## src/rtl/uart_cmd_tx.sv

```systemverilog
// uart_cmd_tx: serializes a 16-bit command as back-to-back 8N1 UART frames.
// Bytes go out high byte first, and each byte goes out LSB first.
// Optional feature macro: UART_CMD_CKSUM_EN adds a third frame that carries
// cmd[15:8] ^ cmd[7:0]. With the macro undefined, exactly two frames are sent.
//
//   state | meaning
//   IDLE  | line high; waiting for snd_cmd
//   XMIT  | shifting frames out, one bit every BAUD_DIV cycles
//   DONE  | single cycle; raises cmd_sent, then returns to IDLE
module uart_cmd_tx #(
  parameter int BAUD_DIV = 2604
) (
  input  logic        clk,
  input  logic        rst,
  input  logic [15:0] cmd,
  input  logic        snd_cmd,
  output logic        TX,
  output logic        busy,
  output logic        cmd_sent
);

  typedef enum logic [1:0] {
    IDLE = 2'd0,
    XMIT = 2'd1,
    DONE = 2'd2
  } state_t;

  localparam logic [11:0] BAUD_LAST = 12'(BAUD_DIV - 1);
  localparam logic [3:0]  BIT_LAST  = 4'd9;
`ifdef UART_CMD_CKSUM_EN
  localparam logic [1:0]  LAST_IDX  = 2'd2;
`else
  localparam logic [1:0]  LAST_IDX  = 2'd1;
`endif

  state_t      state_q, state_d;
  logic [15:0] hold_q, hold_d;
  logic [9:0]  shift_q, shift_d;
  logic [11:0] baud_q, baud_d;
  logic [3:0]  bit_q, bit_d;
  logic [1:0]  idx_q, idx_d;
  logic        busy_q, busy_d;
  logic        sent_q, sent_d;

  logic [1:0]  next_idx;
  logic [7:0]  next_byte;
  logic        baud_tc;
  logic        frame_end;

  assign baud_tc   = (baud_q == BAUD_LAST);
  assign frame_end = (bit_q == BIT_LAST);

  // Pick the byte that follows the frame now in flight, taken from the holding register.
  always_comb begin
    next_idx = idx_q + 2'd1;
    case (next_idx)
      2'd1:    next_byte = hold_q[7:0];
`ifdef UART_CMD_CKSUM_EN
      2'd2:    next_byte = hold_q[15:8] ^ hold_q[7:0];
`endif
      default: next_byte = hold_q[15:8];
    endcase
  end

  // Next-state logic. The shifter always refills with 1s, so once the last
  // stop bit has gone out, the line sits high without any extra muxing.
  always_comb begin
    state_d = state_q;
    hold_d  = hold_q;
    shift_d = shift_q;
    baud_d  = baud_q;
    bit_d   = bit_q;
    idx_d   = idx_q;
    busy_d  = busy_q;
    sent_d  = sent_q;

    case (state_q)
      IDLE: begin
        if (snd_cmd) begin
          hold_d  = cmd;
          shift_d = {1'b1, cmd[15:8], 1'b0};
          baud_d  = '0;
          bit_d   = '0;
          idx_d   = '0;
          busy_d  = 1'b1;
          sent_d  = 1'b0;
          state_d = XMIT;
        end
      end

      XMIT: begin
        if (baud_tc) begin
          baud_d = '0;
          if (frame_end) begin
            bit_d = '0;
            if (idx_q != LAST_IDX) begin
              // Start bit of the next frame follows the stop bit directly.
              shift_d = {1'b1, next_byte, 1'b0};
              idx_d   = next_idx;
            end else begin
              shift_d = '1;
              busy_d  = 1'b0;
              state_d = DONE;
            end
          end else begin
            shift_d = {1'b1, shift_q[9:1]};
            bit_d   = bit_q + 4'd1;
          end
        end else begin
          baud_d = baud_q + 12'd1;
        end
      end

      DONE: begin
        sent_d  = 1'b1;
        idx_d   = '0;
        state_d = IDLE;
      end

      default: begin
        state_d = IDLE;
      end
    endcase
  end

  // State and datapath registers. A synchronous reset drives the line high on the next edge.
  always_ff @(posedge clk) begin
    if (rst) begin
      state_q <= IDLE;
      hold_q  <= '0;
      shift_q <= '1;
      baud_q  <= '0;
      bit_q   <= '0;
      idx_q   <= '0;
      busy_q  <= 1'b0;
      sent_q  <= 1'b0;
    end else begin
      state_q <= state_d;
      hold_q  <= hold_d;
      shift_q <= shift_d;
      baud_q  <= baud_d;
      bit_q   <= bit_d;
      idx_q   <= idx_d;
      busy_q  <= busy_d;
      sent_q  <= sent_d;
    end
  end

  assign TX       = shift_q[0];
  assign busy     = busy_q;
  assign cmd_sent = sent_q;

`ifndef SYNTHESIS
  // Counters never pass their terminal values, and the line is high whenever the FSM is idle.
  a_baud_range: assert property (@(posedge clk) disable iff (rst) baud_q <= BAUD_LAST);
  a_bit_range:  assert property (@(posedge clk) disable iff (rst) bit_q <= BIT_LAST);
  a_idle_high:  assert property (@(posedge clk) disable iff (rst) (state_q == IDLE) |-> TX);
`endif

endmodule

```

## config.mk

```make
export PLATFORM = ihp-sg13g2
export DESIGN_NAME = uart_cmd_tx
export DESIGN_NICKNAME = d
export VERILOG_FILES = /design/src/rtl/uart_cmd_tx.sv
export SDC_FILE = /design/constraint.sdc
export NUM_CORES = 1
export LEC_CHECK = 0
export BUFFER_PORTS_ARGS = -buffer_cell sg13g2_buf_4
export CAP_MARGIN = 20
export CORE_MARGIN = 20
export CORE_UTILIZATION = 45
export CTS_BUF_LIST = sg13g2_buf_8
export CTS_CLUSTER_SIZE = 4
export DETAILED_ROUTE_END_ITERATION = 10
export PLACE_DENSITY = 0.67
export SETUP_SLACK_MARGIN = 0.5
export SLEW_MARGIN = 20
export SYNTH_ARGS = -nofsm -noshare
export SYNTH_HDL_FRONTEND = slang
export SYNTH_SLANG_ARGS = --single-unit
```

## constraint.sdc

```tcl
create_clock -name clk -period 1.23 [get_ports clk]
set_clock_uncertainty 0.2 [all_clocks]
set_input_delay 0.123 -clock clk [delete_from_list [all_inputs] [get_ports clk]]
set_output_delay 0.123 -clock clk [all_outputs]
set_load 0.01 [all_outputs]
```

## ihp-sg13g2_excerpts/config.mk

```make
# Excerpt of ihp-sg13g2/config.mk
# The design's config.mk overrides what is set with ?=.
export DONT_USE_CELLS += \
sg13g2_lgcp_1 \
sg13g2_sighold \
sg13g2_slgcp_1 \
sg13g2_dfrbp_2
export IO_PLACER_V ?= Metal2
export IO_PLACER_H ?= Metal3
export MIN_ROUTING_LAYER    ?= Metal2
export MAX_ROUTING_LAYER    ?= Metal5
```

## ihp-sg13g2_excerpts/tech.lef

```lef
# Excerpt of ihp-sg13g2/lef/sg13g2_tech.lef
LAYER Metal1
  TYPE ROUTING ;
  DIRECTION HORIZONTAL ;
  PITCH 0.42 ;
  WIDTH 0.16 ;
END Metal1
LAYER Metal2
  TYPE ROUTING ;
  DIRECTION VERTICAL ;
  PITCH 0.48 ;
  WIDTH 0.20 ;
END Metal2
LAYER Metal3
  TYPE ROUTING ;
  DIRECTION HORIZONTAL ;
  PITCH 0.42 ;
  WIDTH 0.20 ;
END Metal3
LAYER Metal4
  TYPE ROUTING ;
  DIRECTION VERTICAL ;
  PITCH 0.48 ;
  WIDTH 0.20 ;
END Metal4
LAYER Metal5
  TYPE ROUTING ;
  DIRECTION HORIZONTAL ;
  PITCH 0.42 ;
  WIDTH 0.20 ;
END Metal5
# Excerpt of ihp-sg13g2/lef/sg13g2_stdcell.lef
SITE CoreSite
  CLASS CORE ;
  SIZE 0.48 BY 3.78 ;
END CoreSite
```

## ihp-sg13g2_excerpts/setRC.tcl

```tcl
# Excerpt of ihp-sg13g2/setRC.tcl
# Resistance in kohm and capacitance in pF, per um of wire. Final timing uses extracted values instead.
set_layer_rc -layer Metal2 -resistance 2.53519E-03 -capacitance 1.69121E-04
set_layer_rc -layer Metal3 -resistance 1.54329E-03 -capacitance 1.82832E-04
set_layer_rc -layer Metal4 -resistance 6.31424E-04 -capacitance 1.66454E-04
set_layer_rc -layer Metal5 -resistance 6.84051E-04 -capacitance 8.57431E-05
set_wire_rc -signal -resistance 2.07259E-03 -capacitance 1.73072E-04
set_wire_rc -clock -resistance 2.48603E-03 -capacitance 1.44812E-04
```

## ihp-sg13g2_excerpts/cells.lib

```liberty
/* Excerpt of the cell library that the flow read, with its values unchanged. Cells: for some kinds
   of gate, the type with the most total area after synthesis of run 1. It also covers part of the
   worst setup path after layout of run 1. Some of that path's arcs have their delay table, with
   only the index points near the path's slews and loads. Of an arc's conditions, only those that
   set its delay on the path are kept. Other cells, attributes and tables are omitted. */
/* ihp-sg13g2/lib/sg13g2_stdcell_typ_1p20V_25C.lib */
library (sg13g2_stdcell_typ_1p20V_25C) {
  delay_model : table_lookup;
  capacitive_load_unit (1,pf);
  leakage_power_unit : "1pW";
  time_unit : "1ns";
  voltage_unit : "1V";
  nom_temperature : 25;
  nom_voltage : 1.2;
  operating_conditions (sg13g2_stdcell_typ_1p20V_25C) {
    process : 1;
    temperature : 25;
    voltage : 1.2;
  }
  lu_table_template (TIMING_DELAY_7x7ds1) {
    variable_1 : input_net_transition;
    variable_2 : total_output_net_capacitance;
  }
  cell (sg13g2_a21oi_1) {
    area : 9.072;
    cell_leakage_power : 114.477;
    pin (Y) {
      direction : "output";
      function : "!((A1*A2)+B1)";
      max_capacitance : 0.3;
    }
    pin (A1) {
      direction : "input";
      capacitance : 0.00301392;
      rise_capacitance : 0.00298592;
      fall_capacitance : 0.00304192;
    }
    pin (A2) {
      direction : "input";
      capacitance : 0.00304949;
      rise_capacitance : 0.00309582;
      fall_capacitance : 0.00300316;
    }
    pin (B1) {
      direction : "input";
      capacitance : 0.00287829;
      rise_capacitance : 0.0029488;
      fall_capacitance : 0.00280779;
    }
  }
  cell (sg13g2_a21oi_2) {
    area : 14.5152;
    pin (Y) {
      direction : "output";
      function : "!((A1*A2)+B1)";
      max_capacitance : 0.6;
      timing () {
        related_pin : "A1";
        timing_sense : negative_unate;
        timing_type : combinational;
        cell_rise (TIMING_DELAY_7x7ds1) {
          index_1 ("0.0186, 0.0966, 0.174");
          index_2 ("0.001, 0.0468, 0.078");
          values ( \
            "0.0426892, 0.17852, 0.269002", \
            "0.0672979, 0.210893, 0.301835", \
            "0.0802396, 0.238021, 0.330107" \
          );
        }
      }
    }
    pin (A1) {
      direction : "input";
      capacitance : 0.00581304;
      rise_capacitance : 0.00575811;
      fall_capacitance : 0.00586796;
    }
    pin (A2) {
      direction : "input";
      capacitance : 0.00608028;
      rise_capacitance : 0.00617136;
      fall_capacitance : 0.0059892;
    }
    pin (B1) {
      direction : "input";
      capacitance : 0.00564011;
      rise_capacitance : 0.00578165;
      fall_capacitance : 0.00549856;
    }
  }
  cell (sg13g2_dfrbpq_1) {
    area : 48.9888;
    cell_leakage_power : 510.516;
    pin (Q) {
      direction : "output";
      function : "IQ";
      max_capacitance : 0.3;
    }
    pin (CLK) {
      direction : "input";
      capacitance : 0.00276968;
      rise_capacitance : 0.00296935;
      fall_capacitance : 0.00253673;
    }
    pin (D) {
      direction : "input";
      capacitance : 0.00141962;
      rise_capacitance : 0.00140953;
      fall_capacitance : 0.00142972;
    }
    pin (RESET_B) {
      direction : "input";
      capacitance : 0.00508666;
      rise_capacitance : 0.00509659;
      fall_capacitance : 0.00507838;
    }
    ff (IQ,IQN) {
      clear : "RESET_B'";
      clocked_on : "CLK";
      next_state : "D";
    }
  }
  cell (sg13g2_dfrbpq_2) {
    area : 50.8032;
    pin (Q) {
      direction : "output";
      function : "IQ";
      max_capacitance : 0.6;
      timing () {
        related_pin : "CLK";
        timing_sense : non_unate;
        timing_type : rising_edge;
        cell_fall (TIMING_DELAY_7x7ds1) {
          index_1 ("0.0186, 0.0966");
          index_2 ("0.001, 0.0468");
          values ( \
            "0.166796, 0.229169", \
            "0.204373, 0.266674" \
          );
        }
      }
    }
    pin (CLK) {
      direction : "input";
      capacitance : 0.00277906;
      rise_capacitance : 0.00297907;
      fall_capacitance : 0.00254571;
    }
    pin (D) {
      direction : "input";
      capacitance : 0.00142328;
      rise_capacitance : 0.00141333;
      fall_capacitance : 0.00143324;
    }
    pin (RESET_B) {
      direction : "input";
      capacitance : 0.00513072;
      rise_capacitance : 0.00514108;
      fall_capacitance : 0.00512209;
    }
    ff (IQ,IQN) {
      clear : "RESET_B'";
      clocked_on : "CLK";
      next_state : "D";
    }
  }
  cell (sg13g2_mux2_1) {
    area : 18.144;
    pin (X) {
      direction : "output";
      function : "(!S*A0)+(S*A1)";
      max_capacitance : 0.3;
      timing () {
        related_pin : "S";
        timing_sense : negative_unate;
        timing_type : combinational;
        when : "(A0 * !A1)";
        cell_fall (TIMING_DELAY_7x7ds1) {
          index_1 ("0.0966, 0.174");
          index_2 ("0.001, 0.0234");
          values ( \
            "0.171992, 0.237997", \
            "0.193266, 0.259153" \
          );
        }
      }
    }
    pin (A0) {
      direction : "input";
      capacitance : 0.00278055;
      rise_capacitance : 0.00282301;
      fall_capacitance : 0.00273808;
    }
    pin (A1) {
      direction : "input";
      capacitance : 0.00288461;
      rise_capacitance : 0.0029269;
      fall_capacitance : 0.00284232;
    }
    pin (S) {
      direction : "input";
      capacitance : 0.00505031;
      rise_capacitance : 0.00509659;
      fall_capacitance : 0.00500403;
    }
  }
  cell (sg13g2_nand2_1) {
    area : 7.2576;
    cell_leakage_power : 81.2456;
    pin (Y) {
      direction : "output";
      function : "!(A*B)";
      max_capacitance : 0.3;
    }
    pin (A) {
      direction : "input";
      capacitance : 0.00288593;
      rise_capacitance : 0.00292764;
      fall_capacitance : 0.00284422;
    }
    pin (B) {
      direction : "input";
      capacitance : 0.00297812;
      rise_capacitance : 0.00309603;
      fall_capacitance : 0.0028602;
    }
  }
  cell (sg13g2_nand3_1) {
    area : 9.072;
    pin (Y) {
      direction : "output";
      function : "!(A*B*C)";
      max_capacitance : 0.3;
      timing () {
        related_pin : "C";
        timing_sense : negative_unate;
        timing_type : combinational;
        cell_fall (TIMING_DELAY_7x7ds1) {
          index_1 ("0.0966, 0.174");
          index_2 ("0.001, 0.0234, 0.039");
          values ( \
            "0.0828929, 0.223763, 0.317191", \
            "0.099889, 0.250183, 0.344842" \
          );
        }
      }
    }
    pin (A) {
      direction : "input";
      capacitance : 0.00287977;
      rise_capacitance : 0.00291574;
      fall_capacitance : 0.0028438;
    }
    pin (B) {
      direction : "input";
      capacitance : 0.00300949;
      rise_capacitance : 0.00311491;
      fall_capacitance : 0.00290407;
    }
    pin (C) {
      direction : "input";
      capacitance : 0.00297917;
      rise_capacitance : 0.00310025;
      fall_capacitance : 0.00285809;
    }
  }
  cell (sg13g2_nor2_1) {
    area : 7.2576;
    cell_leakage_power : 82.9235;
    pin (Y) {
      direction : "output";
      function : "!(A+B)";
      max_capacitance : 0.3;
    }
    pin (A) {
      direction : "input";
      capacitance : 0.00304068;
      rise_capacitance : 0.00301218;
      fall_capacitance : 0.00306918;
    }
    pin (B) {
      direction : "input";
      capacitance : 0.00291906;
      rise_capacitance : 0.00299277;
      fall_capacitance : 0.00284534;
    }
  }
  cell (sg13g2_nor4_2) {
    area : 21.7728;
    pin (Y) {
      direction : "output";
      function : "!(A+B+C+D)";
      max_capacitance : 0.6;
      timing () {
        related_pin : "B";
        timing_sense : negative_unate;
        timing_type : combinational;
        cell_rise (TIMING_DELAY_7x7ds1) {
          index_1 ("0.0186, 0.0966");
          index_2 ("0.001, 0.0468");
          values ( \
            "0.106402, 0.381209", \
            "0.131772, 0.407908" \
          );
        }
      }
    }
    pin (A) {
      direction : "input";
      capacitance : 0.00575888;
      rise_capacitance : 0.00569235;
      fall_capacitance : 0.0058254;
    }
    pin (B) {
      direction : "input";
      capacitance : 0.00571716;
      rise_capacitance : 0.00569981;
      fall_capacitance : 0.0057345;
    }
    pin (C) {
      direction : "input";
      capacitance : 0.00567206;
      rise_capacitance : 0.00570015;
      fall_capacitance : 0.00564397;
    }
    pin (D) {
      direction : "input";
      capacitance : 0.00553397;
      rise_capacitance : 0.00571868;
      fall_capacitance : 0.00534926;
    }
  }
}
```

The excerpt's cells in the synthesized netlist of run 1
- cells by type (library cell ; count ; area of all instances (um2)):
    dfrbpq_1 ; 47 ; 2302.5
    nand2_1 ; 41 ; 297.6
    a21oi_1 ; 28 ; 254.0
    nor2_1 ; 33 ; 239.5
    mux2_1 ; 10 ; 181.4
    nand3_1 ; 9 ; 81.6
    nor4_2 ; 3 ; 65.3
    a21oi_2 ; 2 ; 29.0
    other types (26) ; 121 ; 1222.8
    all cells ; 294 ; 4673.8

Cell delays on the worst setup path of the routed design of run 1
Loads are pin plus wire capacitance. Wire resistance can move a delay away from a plain table lookup.
- path kind: register -> register
- launch clock arrival: 0.1712 ns
- arc by arc (library cell ; arc ; edges ; input wire delay (ns) ; input slew (ns) ; fanout ; output load (pF) ; arc delay (ns)):
    dfrbpq_2 ; CLK to Q ; rise to fall ; 0.0000 ; 0.0299 ; 2 ; 0.0172 ; 0.1942
    nor4_2 ; B to Y ; fall to rise ; 0.0002 ; 0.0392 ; 2 ; 0.0088 ; 0.1597
    nand3_1 ; C to Y ; rise to fall ; 0.0001 ; 0.1334 ; 1 ; 0.0057 ; 0.1212
    buf_4 ; A to X ; fall to fall ; 0.0001 ; 0.0790 ; 4 ; 0.0265 ; 0.1091
    nor4_2 ; D to Y ; fall to rise ; 0.0005 ; 0.0354 ; 2 ; 0.0105 ; 0.1251
    mux2_1 ; S to X ; rise to fall ; 0.0001 ; 0.1471 ; 1 ; 0.0072 ; 0.2040
    a21oi_2 ; A1 to Y ; fall to rise ; 0.0001 ; 0.0456 ; 1 ; 0.0021 ; 0.0545
- arrival: 1.1400 ns
- data required time: 1.0823 ns
- slack: -0.0578 ns

==> out/results.txt, run 1 <==
No sink is reached through more buffers than the 2 on the longest clock path. The repair_antennas step left the layout with diodes totalling 0. Gate count after technology mapping: 294.

The tools report the startpoint of the worst-slack reg-to-reg timing path as baud_q[7]. The most critical setup path has its endpoint at idx_q[0]. In this run the tightest slew margin relative to its limit is 90.8%. After detailed routing, the average wire length per cell comes to 20.6 µm.

Proportion of power drawn by flip-flops and latches: 61.8%. The standard cell core area is 9950 µm². The area of the die was 20100 µm². The start-to-end type of the worst setup path was flop to flop.

The tools report the number of max-fanout violations in the final report as 0. Summing the areas of all xor and xnor instances in the mapped netlist gives 2.80% of the synthesized area. Once detailed placement completed, the half-perimeter wirelength came to 6360 µm. The root cell of the clock tree is sg13g2_buf_8. The total number of vias was 2340; the relative area change from synthesis to final layout was 45.0%. The count of max-cap constraint violations was 0; the die width was 142 µm. The type of element capturing the critical path is a flop. Row count: 26. Across every metal layer, demand over resource in global routing totals 6.44%.

The logs give 16 for the number of failing hold endpoints at the final stage and 9110 µm for the routed wire length. Along the worst path, the maximum fanout reaches 4. The number of storage elements in the synthesis netlist came out at 47. The run finished, with violations left. The initial antenna violation count was 0; the DRC violation count after routing was 0. Setup violations remaining at the end of the flow were counted as 6. During placement, the flow inserted port buffers numbering 21. The final antenna-violating net count came out at 0. Transition time of the tightest slew-check pin: 230 ps. The logs give 1 for the synthesis warning total and 27.3% for the power share of the clock group. The post-route netlist has 37.6% of its cells at a drive strength greater than 1. For the post-synth design cell area, the log shows 4670 µm². The dominant synthesized flop cell was sg13g2_dfrbpq_1. The tools report the total number of H-tree levels as 3.

The worst register-to-register path ends at idx_q[0]. The clock slew at the register clock pins of the worst setup and hold paths came out at 30 ps. The remaining global-route overflow was 0. The tools report the number of tap instances as 0. The switching power total came out at 0.608 mW. Effective utilization at floorplan: 47.0%.

In the layout the commonest cells are sg13g2_buf_1 (50), sg13g2_tiehi (47), sg13g2_nand2_2 (35). Dividing total power by cell area gives a power density of 514 nW/µm². IR analysis of the VDD net gives a maximum drop of 4950 µV.

For this design the static power due to leakage is 245 nW. The cell depth of the worst flop-to-flop path was 6. The worst-case register-to-register setup slack is -60 ps. The fmax is 777 MHz, and the portion of the post-synthesis area used by sequential elements is 49.3%. The worst path uses 105% of the clock period. The type of the worst min-delay path was input pin to flop.

The starting DRC count in detailed routing came out at 127. The internal power of the cells totals 2.88 mW. At the worst endpoint, the required time is 1080 ps. The first detailed-routing pass took 4 iterations.

The worst hold margin was -82.5 ps; the worst-case setup margin in the final layout was -57.8 ps. The die is 142 µm tall. In the routed layout, each cell is associated on average with a via count of 5.29. Setup repair after global routing could not meet its margin everywhere. The logs give 14600 µm for the global-route wire length before repair and 0.483 for the final estimated routing congestion in global placement.

Net switching is 17.4% of the power. The leading cell type in the layout, fill and taps excluded was sg13g2_buf_1. The arrival time at the worst endpoint is 1140 ps. The number of sinks handled by clock tree synthesis was 47. The tools report the startpoint of the most critical setup path as baud_q[7]. The number of clock buffers added by TritonCTS is 9. The number of global-route vias before repair was 2471; the final max-slew violation count was 0. For the proportion of power drawn by combinational gates, the log shows 11.0%. TritonCTS built the clock tree.

22 I/O pins were placed. The tools report the post-placement worst setup slack as -55.8 ps. The tools report the nature of the critical path startpoint as a flop.

Counting instances, the worst hold path has a depth of 3. After the last flow step, the layout net total stands at 457. The largest family of logic cells by synthesized area was simple AND/OR/NAND/NOR gates.

Summing the areas of all and, or, nand and nor instances in the mapped netlist gives 25.3% of the synthesized area. The mux contribution to synthesized area works out to 3.88%. After filler insertion, the fill cell instance count of the layout stands at 491. The clock period minus final worst setup slack was 1290 ps; the count of distinct cell types in the synthesized netlist was 34. The complex-gate fraction of the synthesized area works out to 13.9%.

Largest net degree at the start of global routing: 9. The checks that failed: hold timing, setup timing. Dividing the synthesized area by the synthesized cell count gives 15.9 µm². Clock latency on the worst-skew pair, taken at its later pin, is 170 ps.
-- sequential cells by signal, summed over array words and instances (netlist names) --
register	flops
shift_q	9
state_q	2
cmd_sent	1
idx_q	2
busy	1
bit_q	4
baud_q	12
hold_q	16
-- critical path, stage by stage (launching register included) --
cell             delay, ps
sg13g2_dfrbpq_2        190
sg13g2_nor4_2          160
sg13g2_nand3_1         120
sg13g2_buf_4           110
sg13g2_nor4_2          130
sg13g2_mux2_1          200
sg13g2_a21oi_2          50
-- power by group through the flow --
stage	clock network, mW	registers [mW]	logic [mW]
2_1_floorplan	0	2.16	0.198
3_3_place_gp	0	2.16	0.276
3_5_place_dp	0	2.16	0.280
4_1_cts	0.975	2.15	0.354
5_1_grt	1.02	2.16	0.416
6_report	0.950	2.15	0.382
-- timing repair --
action	4_1_cts	5_1_grt
gates resized for setup	67	22
gates cloned	0	0
hold endpoints to repair	17	16
pin swaps	54	18
endpoints found under the setup margin	50	50
setup buffers	23	8
-- per-layer routing --
metal,share of wire [%],global-route usage [%],wire (µm),vias up
Metal1,-,-,-,1283
Metal2,58,17.2,5280,1024
Metal3,40,9.50,3600,33
Metal4,2.6,0,233,0
Metal5,0,0,0,-
-- final cells by class --
type | instances | area (µm²) | share of cell area [%]
clock inverter | 6 | 32.7 | 0.482
sequential | 47 | 2330 | 34.4
timing repair buffer | 102 | 1280 | 18.8
tie | 47 | 341 | 5.03
clock buffer | 9 | 212 | 3.13
multi-input combinational | 219 | 2520 | 37.2
inverter | 12 | 65.3 | 0.964
-- worst min path at each step --
stage                     startpoint    endpoint  slack [ps]
final                         cmd[6]   hold_q[6]         -80
after global routing          cmd[5]   hold_q[5]        -100
after CTS                     cmd[6]   hold_q[6]        -100
after detailed placement  hold_q[12]  hold_q[12]          90
after global placement    hold_q[12]  hold_q[12]          80
after floorplan              cmd[10]  hold_q[10]          20
-- cells in the mapped netlist, drive strengths merged, types with 4 or more instances --
library cell | count | area share, %
nand2b | 16 | 3.2
dfrbpq | 47 | 49
nand2 | 43 | 6.8
or2 | 5 | 0.97
inv | 12 | 1.4
nand3 | 9 | 1.7
a21oi | 30 | 6.1
o21ai | 24 | 4.7
nor2 | 34 | 5.4
buf | 15 | 3.4
a21o | 9 | 2.4
xnor2 | 5 | 1.6
nor3 | 8 | 1.7
nor4 | 9 | 2.8
mux2 | 10 | 3.9
xor2 | 4 | 1.2
-- cell families (layout without fill, tap and decap cells) --
logic type                Yosys count  count (layout)
buffers and inverters              27             129
DFF                                47              47
xor gates and xnor gates            9               9
AOI/OAI and AO/OA                  66              66
and+or+nand+nor                   134             134
muxes                              10              10
other                               1              47
-- metrics by stage --
stage / std cells / power (mW) / setup TNS, ps / cell area [µm²] / utilization [%]
floorplan: 340 / 2.35 / -18.8 / 5240 / -
global placement: 396 / 2.44 / -73.2 / 5760 / 57.8
detailed placement: 396 / 2.44 / -374 / 5760 / 57.8
CTS: 434 / 3.48 / -31.9 / 6600 / 66.3
global route: 442 / 3.60 / -935 / 6780 / 68.1
finish: 442 / 3.48 / -162 / 6780 / 68.1
Power figures use the tool's default switching activity.
==> run 2, diff against run 1 <==
--- a/config.mk
+++ b/config.mk
@@ -8,11 +8,10 @@
 export BUFFER_PORTS_ARGS = -buffer_cell sg13g2_buf_4
 export CAP_MARGIN = 20
 export CORE_MARGIN = 20
-export CORE_UTILIZATION = 45
-export CTS_BUF_LIST = sg13g2_buf_8
+export CORE_UTILIZATION = 54
 export CTS_CLUSTER_SIZE = 4
 export DETAILED_ROUTE_END_ITERATION = 10
-export PLACE_DENSITY = 0.67
+export PLACE_DENSITY = 0.78
 export SETUP_SLACK_MARGIN = 0.5
 export SLEW_MARGIN = 20
 export SYNTH_ARGS = -nofsm -noshare
==> out/results.txt, run 2 (same netlist as run 1, synthesis figures left out) <==
During I/O placement, the number of pins put on the boundary was 22. In the final routing, the length of wire on Metal2 measures 5800 µm. The worst relative slew slack is 91.0%, and the area of the die is 17700 µm².

Based on the critical path, the design can be clocked at up to 737 MHz. hold_q holds more flip-flops than any other register. The run gives 8050 µm² as the standard cell core area. The checks that failed: hold timing, setup timing. The finished cells cover 6790 µm². The global-route wire length before repair is 15300 µm.

In the final design database the tool counted 464 nets. In this run the critical register-to-register path is launched from baud_q[10]. In this run the critical register-to-register path is captured at idx_q[0]. The worst setup path is captured at a flop. The first detailed-routing pass took 4 iterations. The min-delay analysis places its worst path in the category input pin to flop.

The tools report the number of failing hold endpoints at the final stage as 24. Once the floorplan was initialized, standard cells occupied 58.0% of the core. The largest registers in the layout are hold_q x16, baud_q x12, shift_q x9.

The logs give 3.24 mW for the final total power and 0 for the final max-slew violation count. The number of port buffers is 21. After global routing the overflow that remains totals 0. Routability-driven placement finished with a final weighted congestion of 0.480. Setup total negative slack on the finished layout was measured at -745 ps.

In this run the core area contains 23 standard-cell rows. The run finished, with violations left. In the finished design, the share of the clock period the worst path needs comes to 110%. The detailed router finished its first iteration with 145 violations.

The DRC violation count after routing came out at 0. In the layout the commonest cells are sg13g2_buf_1 (54), sg13g2_tiehi (47), sg13g2_nand2_2 (37). The vertical die dimension came out at 133 µm.

The run gives 0 as the initial antenna violation count. CTS placed an instance of sg13g2_buf_4 at the clock tree root. Setup repair after global routing could not meet its margin everywhere. The detailed router placed 2470 vias in this run. After detailed routing, the Metal4 layer carries 571 µm of wire. The number of cells traversed by the worst hold path came out at 3. The routed length on Metal3 is 4060 µm, and the largest fanout on the critical path is 2.

Dividing the detail-routed wire length by the instance count gives 23.2 µm. The source-to-sink clock delay at the later pin of the worst-skew pair is 230 ps, and the number of global-route vias before repair is 2381. For the total number of H-tree levels, the log shows 3. The logs give 0 for the number of max-fanout violations in the final report and 2 for the maximum root-to-sink buffer count. After detailed routing, the total wire length is 10400 µm.

Using the TritonRoute via totals, the vias-per-cell ratio works out to 5.49. The cell area after placement came out at 5680 µm². At the pin with the least slew margin, the transition time is 226 ps. Max-cap violations in this run came to 0. Data on the critical path is required at its endpoint by 1150 ps. IR analysis of the VDD net gives a maximum drop of 8240 µV. The die width was 133 µm. The critical path is of the flop to flop type. Leaving out fill and tap cells, the most frequent cell in the layout is sg13g2_buf_1.

The share of cells above drive strength 1 was 37.6%. The area growth from synthesis to layout is 45.2%. In this run the most critical hold path is launched from cmd[4]. For the worst flop-to-flop path, the logic depth is 6. The arrival time at the worst endpoint was 1280 ps; the post-detailed-placement half-perimeter wirelength was 6750 µm. Nature of the critical path startpoint: a flop. TritonCTS built the clock tree.

The highest metal layer carrying signal wires in the routed design is Metal4. For the antenna diode count, the log shows 0. Clock period minus final worst setup slack: 1360 ps.

Setup violations remaining at the end of the flow were counted as 15. The worst register-to-register path has a setup slack of -130 ps. In this run the remaining antenna-violating nets after routing total 0. The logs give -141 ps for the worst hold margin and 9 for the TritonCTS buffer count. The register with the most flip-flops in the layout has 16 of them. The total routing usage reported by global routing was 7.76%. For this design the ratio of total power to cell area is 477 nW/µm². The clock slew at the register clock pins of the worst setup and hold paths was 50 ps. The flow inserted 0 tap cells. Entering global routing, the biggest net connects 9 pins. For hold timing, the worst endpoint is hold_q[4]. The clock drives 47 sinks.

The tools report the worst-case setup margin in the final layout as -127 ps. The run gives 138 nW as the leakage dissipation.
[run 2: cell types whose count changed in the layout (fill, tap and decap cells not counted), sizes merged]
cell	previous run	this run
buf	111	124
inv	18	13
[run 2: cell type report]
| class | instances | area, µm² |
|---|---|---|
| multi-input cells | 219 | 2470 |
| flip-flops and latches | 47 | 2330 |
| repair buffers | 109 | 1390 |
| fillers | 280 | 1270 |
| tie cells | 47 | 341 |
| clock buffers | 15 | 174 |
| inverters | 12 | 65.3 |
| clock inverters | 1 | 5.44 |
[run 2: worst max path at each step]
stage	start	to	slack [ps]
6_report	baud_q[10]	idx_q[0]	-130
5_1_grt	baud_q[10]	idx_q[0]	-170
4_1_cts	baud_q[10]	idx_q[0]	-30
3_5_place_dp	baud_q[10]	idx_q[0]	-60
3_3_place_gp	baud_q[10]	idx_q[0]	-30
2_1_floorplan	baud_q[10]	idx_q[0]	-20
[run 2: timing repair]
action,CTS,global route
endpoints found under the hold margin,27,27
pin swaps,52,31
gates resized for setup,75,23
endpoints found under the setup margin,50,50
setup buffers,21,22
gates cloned,0,0
[run 2: per-stage QoR]
stage / instances / worst slack (ps) / util, %
floorplan: 340 / -18.8 / -
global placement: 391 / -29.7 / 70.6
detailed placement: 391 / -64.7 / 70.6
CTS: 428 / -29.7 / 80.1
global route: 450 / -173 / 84.3
finish: 450 / -127 / 84.3
[run 2: report_power, final]
group	switching (mW)	internal [mW]
registers	0.0288	2.12
clock network	0.349	0.326
logic	0.197	0.220
total	0.574	2.66
[run 2: critical path: stages, from the launching register on]
cell             delay [ps]
sg13g2_dfrbpq_1         190
sg13g2_nor4_2           180
sg13g2_nand3_1          170
sg13g2_buf_2            130
sg13g2_nor4_2           130
sg13g2_mux2_1           210
sg13g2_a21oi_2           60
[run 2: per-layer routing]
| metal | GRT usage, % | vias to the layer above |
|---|---|---|
| Metal1 | - | 1304 |
| Metal2 | 21.3 | 1091 |
| Metal3 | 11.1 | 75 |
| Metal4 | 0 | 0 |
| Metal5 | 0 | - |
==> run 3, diff against run 2 <==
--- a/config.mk
+++ b/config.mk
@@ -7,11 +7,13 @@
 export LEC_CHECK = 0
 export BUFFER_PORTS_ARGS = -buffer_cell sg13g2_buf_4
 export CAP_MARGIN = 20
+export CELL_PAD_IN_SITES_DETAIL_PLACEMENT = 1
+export CELL_PAD_IN_SITES_GLOBAL_PLACEMENT = 1
 export CORE_MARGIN = 20
-export CORE_UTILIZATION = 54
+export CORE_UTILIZATION = 48
 export CTS_CLUSTER_SIZE = 4
 export DETAILED_ROUTE_END_ITERATION = 10
-export PLACE_DENSITY = 0.78
+export PLACE_DENSITY_LB_ADDON = 0.1
 export SETUP_SLACK_MARGIN = 0.5
 export SLEW_MARGIN = 20
 export SYNTH_ARGS = -nofsm -noshare
==> constraint.sdc (replaced) <==
create_clock -name clk -period 1.4 [get_ports clk]
set_clock_uncertainty 0.2 [all_clocks]
set_input_delay 0.14 -clock clk [delete_from_list [all_inputs] [get_ports clk]]
set_output_delay 0.14 -clock clk [all_outputs]
set_load 0.01 [all_outputs]
==> out/results.txt, run 3 (same netlist as run 1, synthesis figures left out) <==
The flow ran to the end, but the final reports show violations. The final reports fail on hold timing, setup timing. For the worst setup path, the data required time is 1290 ps.

From synthesis to final layout, the design area changed by 47.5%. Detailed routing placed a total of 933 µm of wire on Metal4. The run gives -18.4 ps as the worst hold margin.

STA classifies the critical path startpoint as a flop. The worst setup path is captured at a flop. For the layout filler cell count, the log shows 569. In the final layout, flip-flops and latches occupy 2330 µm².

The number of failing hold endpoints at the final stage is 1, and the post-detailed-route wirelength per cell is 31.4 µm. In this run, placement finished with an instance count of 372. In the final layout, the registers with the most flip-flops are hold_q x16, baud_q x12, shift_q x9. The Metal2 routed wirelength after detailed routing is 7700 µm. The count of endpoints failing setup in the final report was 1; the final estimated routing congestion in global placement was 0.479. The vertical die dimension is 139 µm, and the routed length on Metal3 is 5640 µm. The run gives 0 as the number of max-fanout violations in the final report.

The initial utilization of the core area, before any placement, comes to 50.3%. The flip-flop count of the largest register after layout was 16. The total area inside the core boundary comes to 9300 µm². The die is 139 µm wide. The number of ports placed on the die boundary was 22; the arrival time at the worst endpoint was 1300 ps. The largest fanout on the critical path was 6; the fmax was 711 MHz. The total number of H-tree levels came out at 3. The cell sitting at the root of the clock tree is a sg13g2_buf_4.

The run gives 18300 µm as the global-route wire length before repair. The wire-length estimate of the detail-placed layout is 6720 µm. Max-cap violations in this run came to 0. The final total power came out at 2.93 mW. The first detailed-routing pass took 4 iterations. Entering global routing, the biggest net connects 9 pins. Clock-pin slew was measured on the worst setup and hold paths at 50 ps.

The library cells used most frequently in the layout, excluding fill and tap cells, are sg13g2_buf_1 (51), sg13g2_tiehi (47), sg13g2_nand2_2 (38). Leaving out fill and tap cells, the most frequent cell in the layout is sg13g2_buf_1. TritonCTS built the clock tree.

The critical path is of the flop to flop type. The number of global-route vias before repair is 2736, and the per-cell via count in the routed design is 6.13. For this run the aggregate overflow at the end of global routing stands at 0. During placement, the flow inserted port buffers numbering 21. For this design the static power due to leakage is 148 nW. In the finished design, the share of the clock period the worst path needs comes to 101%.

For the area taken by multi-input logic gates, the log shows 2510 µm². After the first detailed-routing iteration, the DRC count stood at 310. Setup repair after global routing could not meet its margin everywhere.

The setup check on the worst reg-to-reg path leaves a slack of -7 ps. The worst-case setup margin in the final layout was -7.40 ps. More flip-flops sit in one register than any other, and that register is hold_q.

The routed wire length was 14300 µm. The area of the die is 19200 µm². Counting the buffers created by CTS gives 9. For the final max-slew violation count, the log shows 0. In this run the critical register-to-register path is launched from baud_q[1]. Highest metal layer used by the detailed router: Metal4. The detail route stage leaves a number of antenna-violating nets equal to 0. For this design, the sink count on the clock tree is 47. For the pin with the worst max-slew slack, the measured transition is 255 ps. In the global route stage, overall resource usage came out at 8.46%. The share of cells above drive strength 1 is 37.9%. For the finished layout, the period the worst path requires is 1410 ps.

The run gives 0 as the initial antenna violation count. The tools report the endpoint of the worst setup timing path as baud_q[9]. For this run, design rule violations remaining after detail routing come to 0. The critical path starts at baud_q[1]. Headroom to the max-slew limit came out at 89.8%. The worst-case vdd ir drop is 6120 µV, and the total of hold buffers inserted after clock tree synthesis is 16. Measured in cells, the most critical reg-to-reg path has a length of 5. The run gives 240 ps as the source-to-sink clock delay at the later pin of the worst-skew pair. The row count was 25.

The antenna diode count is 0, and the total number of vias is 2783. For this design the ratio of total power to cell area is 425 nW/µm². The longest clock path from root to sink contains 2 buffers. In this run the critical register-to-register path is captured at baud_q[9]. The tightest min-delay check is of the input pin to flop type.

For the total number of nets in the final design, the log shows 468. During tapcell insertion the tool placed 0 well taps. For this run, the number of standard cells in the final layout without fillers is 454.
-- run 3: area by class of cell --
cell class	count	area share, %
tie	47	4.95
sequential	47	33.9
inverter	12	0.974
clock inverter	1	0.0790
timing repair buffer	113	21.1
multi-input combinational	219	36.5
clock buffer	15	2.53
-- run 3: timing repair --
item | in CTS | in global routing
endpoints found under the setup margin | 46 | 50
gates resized for setup | 69 | 42
setup buffers | 34 | 16
pin swaps | 37 | 50
endpoints found under the hold margin | 31 | 4
-- run 3: metrics by stage --
| stage | util, % | cell area [µm²] | hold slack, ps | setup TNS (ps) | setup slack [ps] |
|---|---|---|---|---|---|
| final | 74.1 | 6890 | -18.4 | -7.40 | -7.40 |
| after global routing | 74.1 | 6890 | -15.5 | -225 | -54.3 |
| after CTS | 70.7 | 6570 | -43.9 | 0 | 142 |
| after detailed placement | 59.0 | 5490 | 89.3 | 0 | 79.8 |
| after global placement | 59.0 | 5490 | 85.2 | 0 | 119 |
| after floorplan | - | 5240 | 38.9 | 0 | 151 |
-- run 3: how the worst min path moves through the flow --
stage	start	to	slack, ps	depth (start not counted)
floorplan	cmd[10]	hold_q[10]	40	2
global placement	hold_q[9]	hold_q[9]	90	2
detailed placement	hold_q[3]	hold_q[3]	90	2
CTS	rst	baud_q[11]	-40	3
global route	rst	baud_q[11]	-20	3
finish	rst	baud_q[11]	-20	3
-- run 3: critical path: stages, from the launching register on --
cell and delay [ps]:
sg13g2_dfrbpq_2 230, sg13g2_nand3_1 140, sg13g2_nor4_2 250, sg13g2_and4_1 230
sg13g2_a21oi_1 80, sg13g2_nor3_1 130
-- run 3: per-layer routing --
layer,up-vias,track usage [%]
Metal5,-,0
Metal1,1301,-
Metal2,1360,21.8
Metal3,122,13.0
Metal4,0,0.0483
-- run 3: where the power goes --
group,switching (mW),internal [mW],total (mW)
registers,0.0327,1.86,1.89
clock network,0.346,0.288,0.633
logic,0.202,0.203,0.404
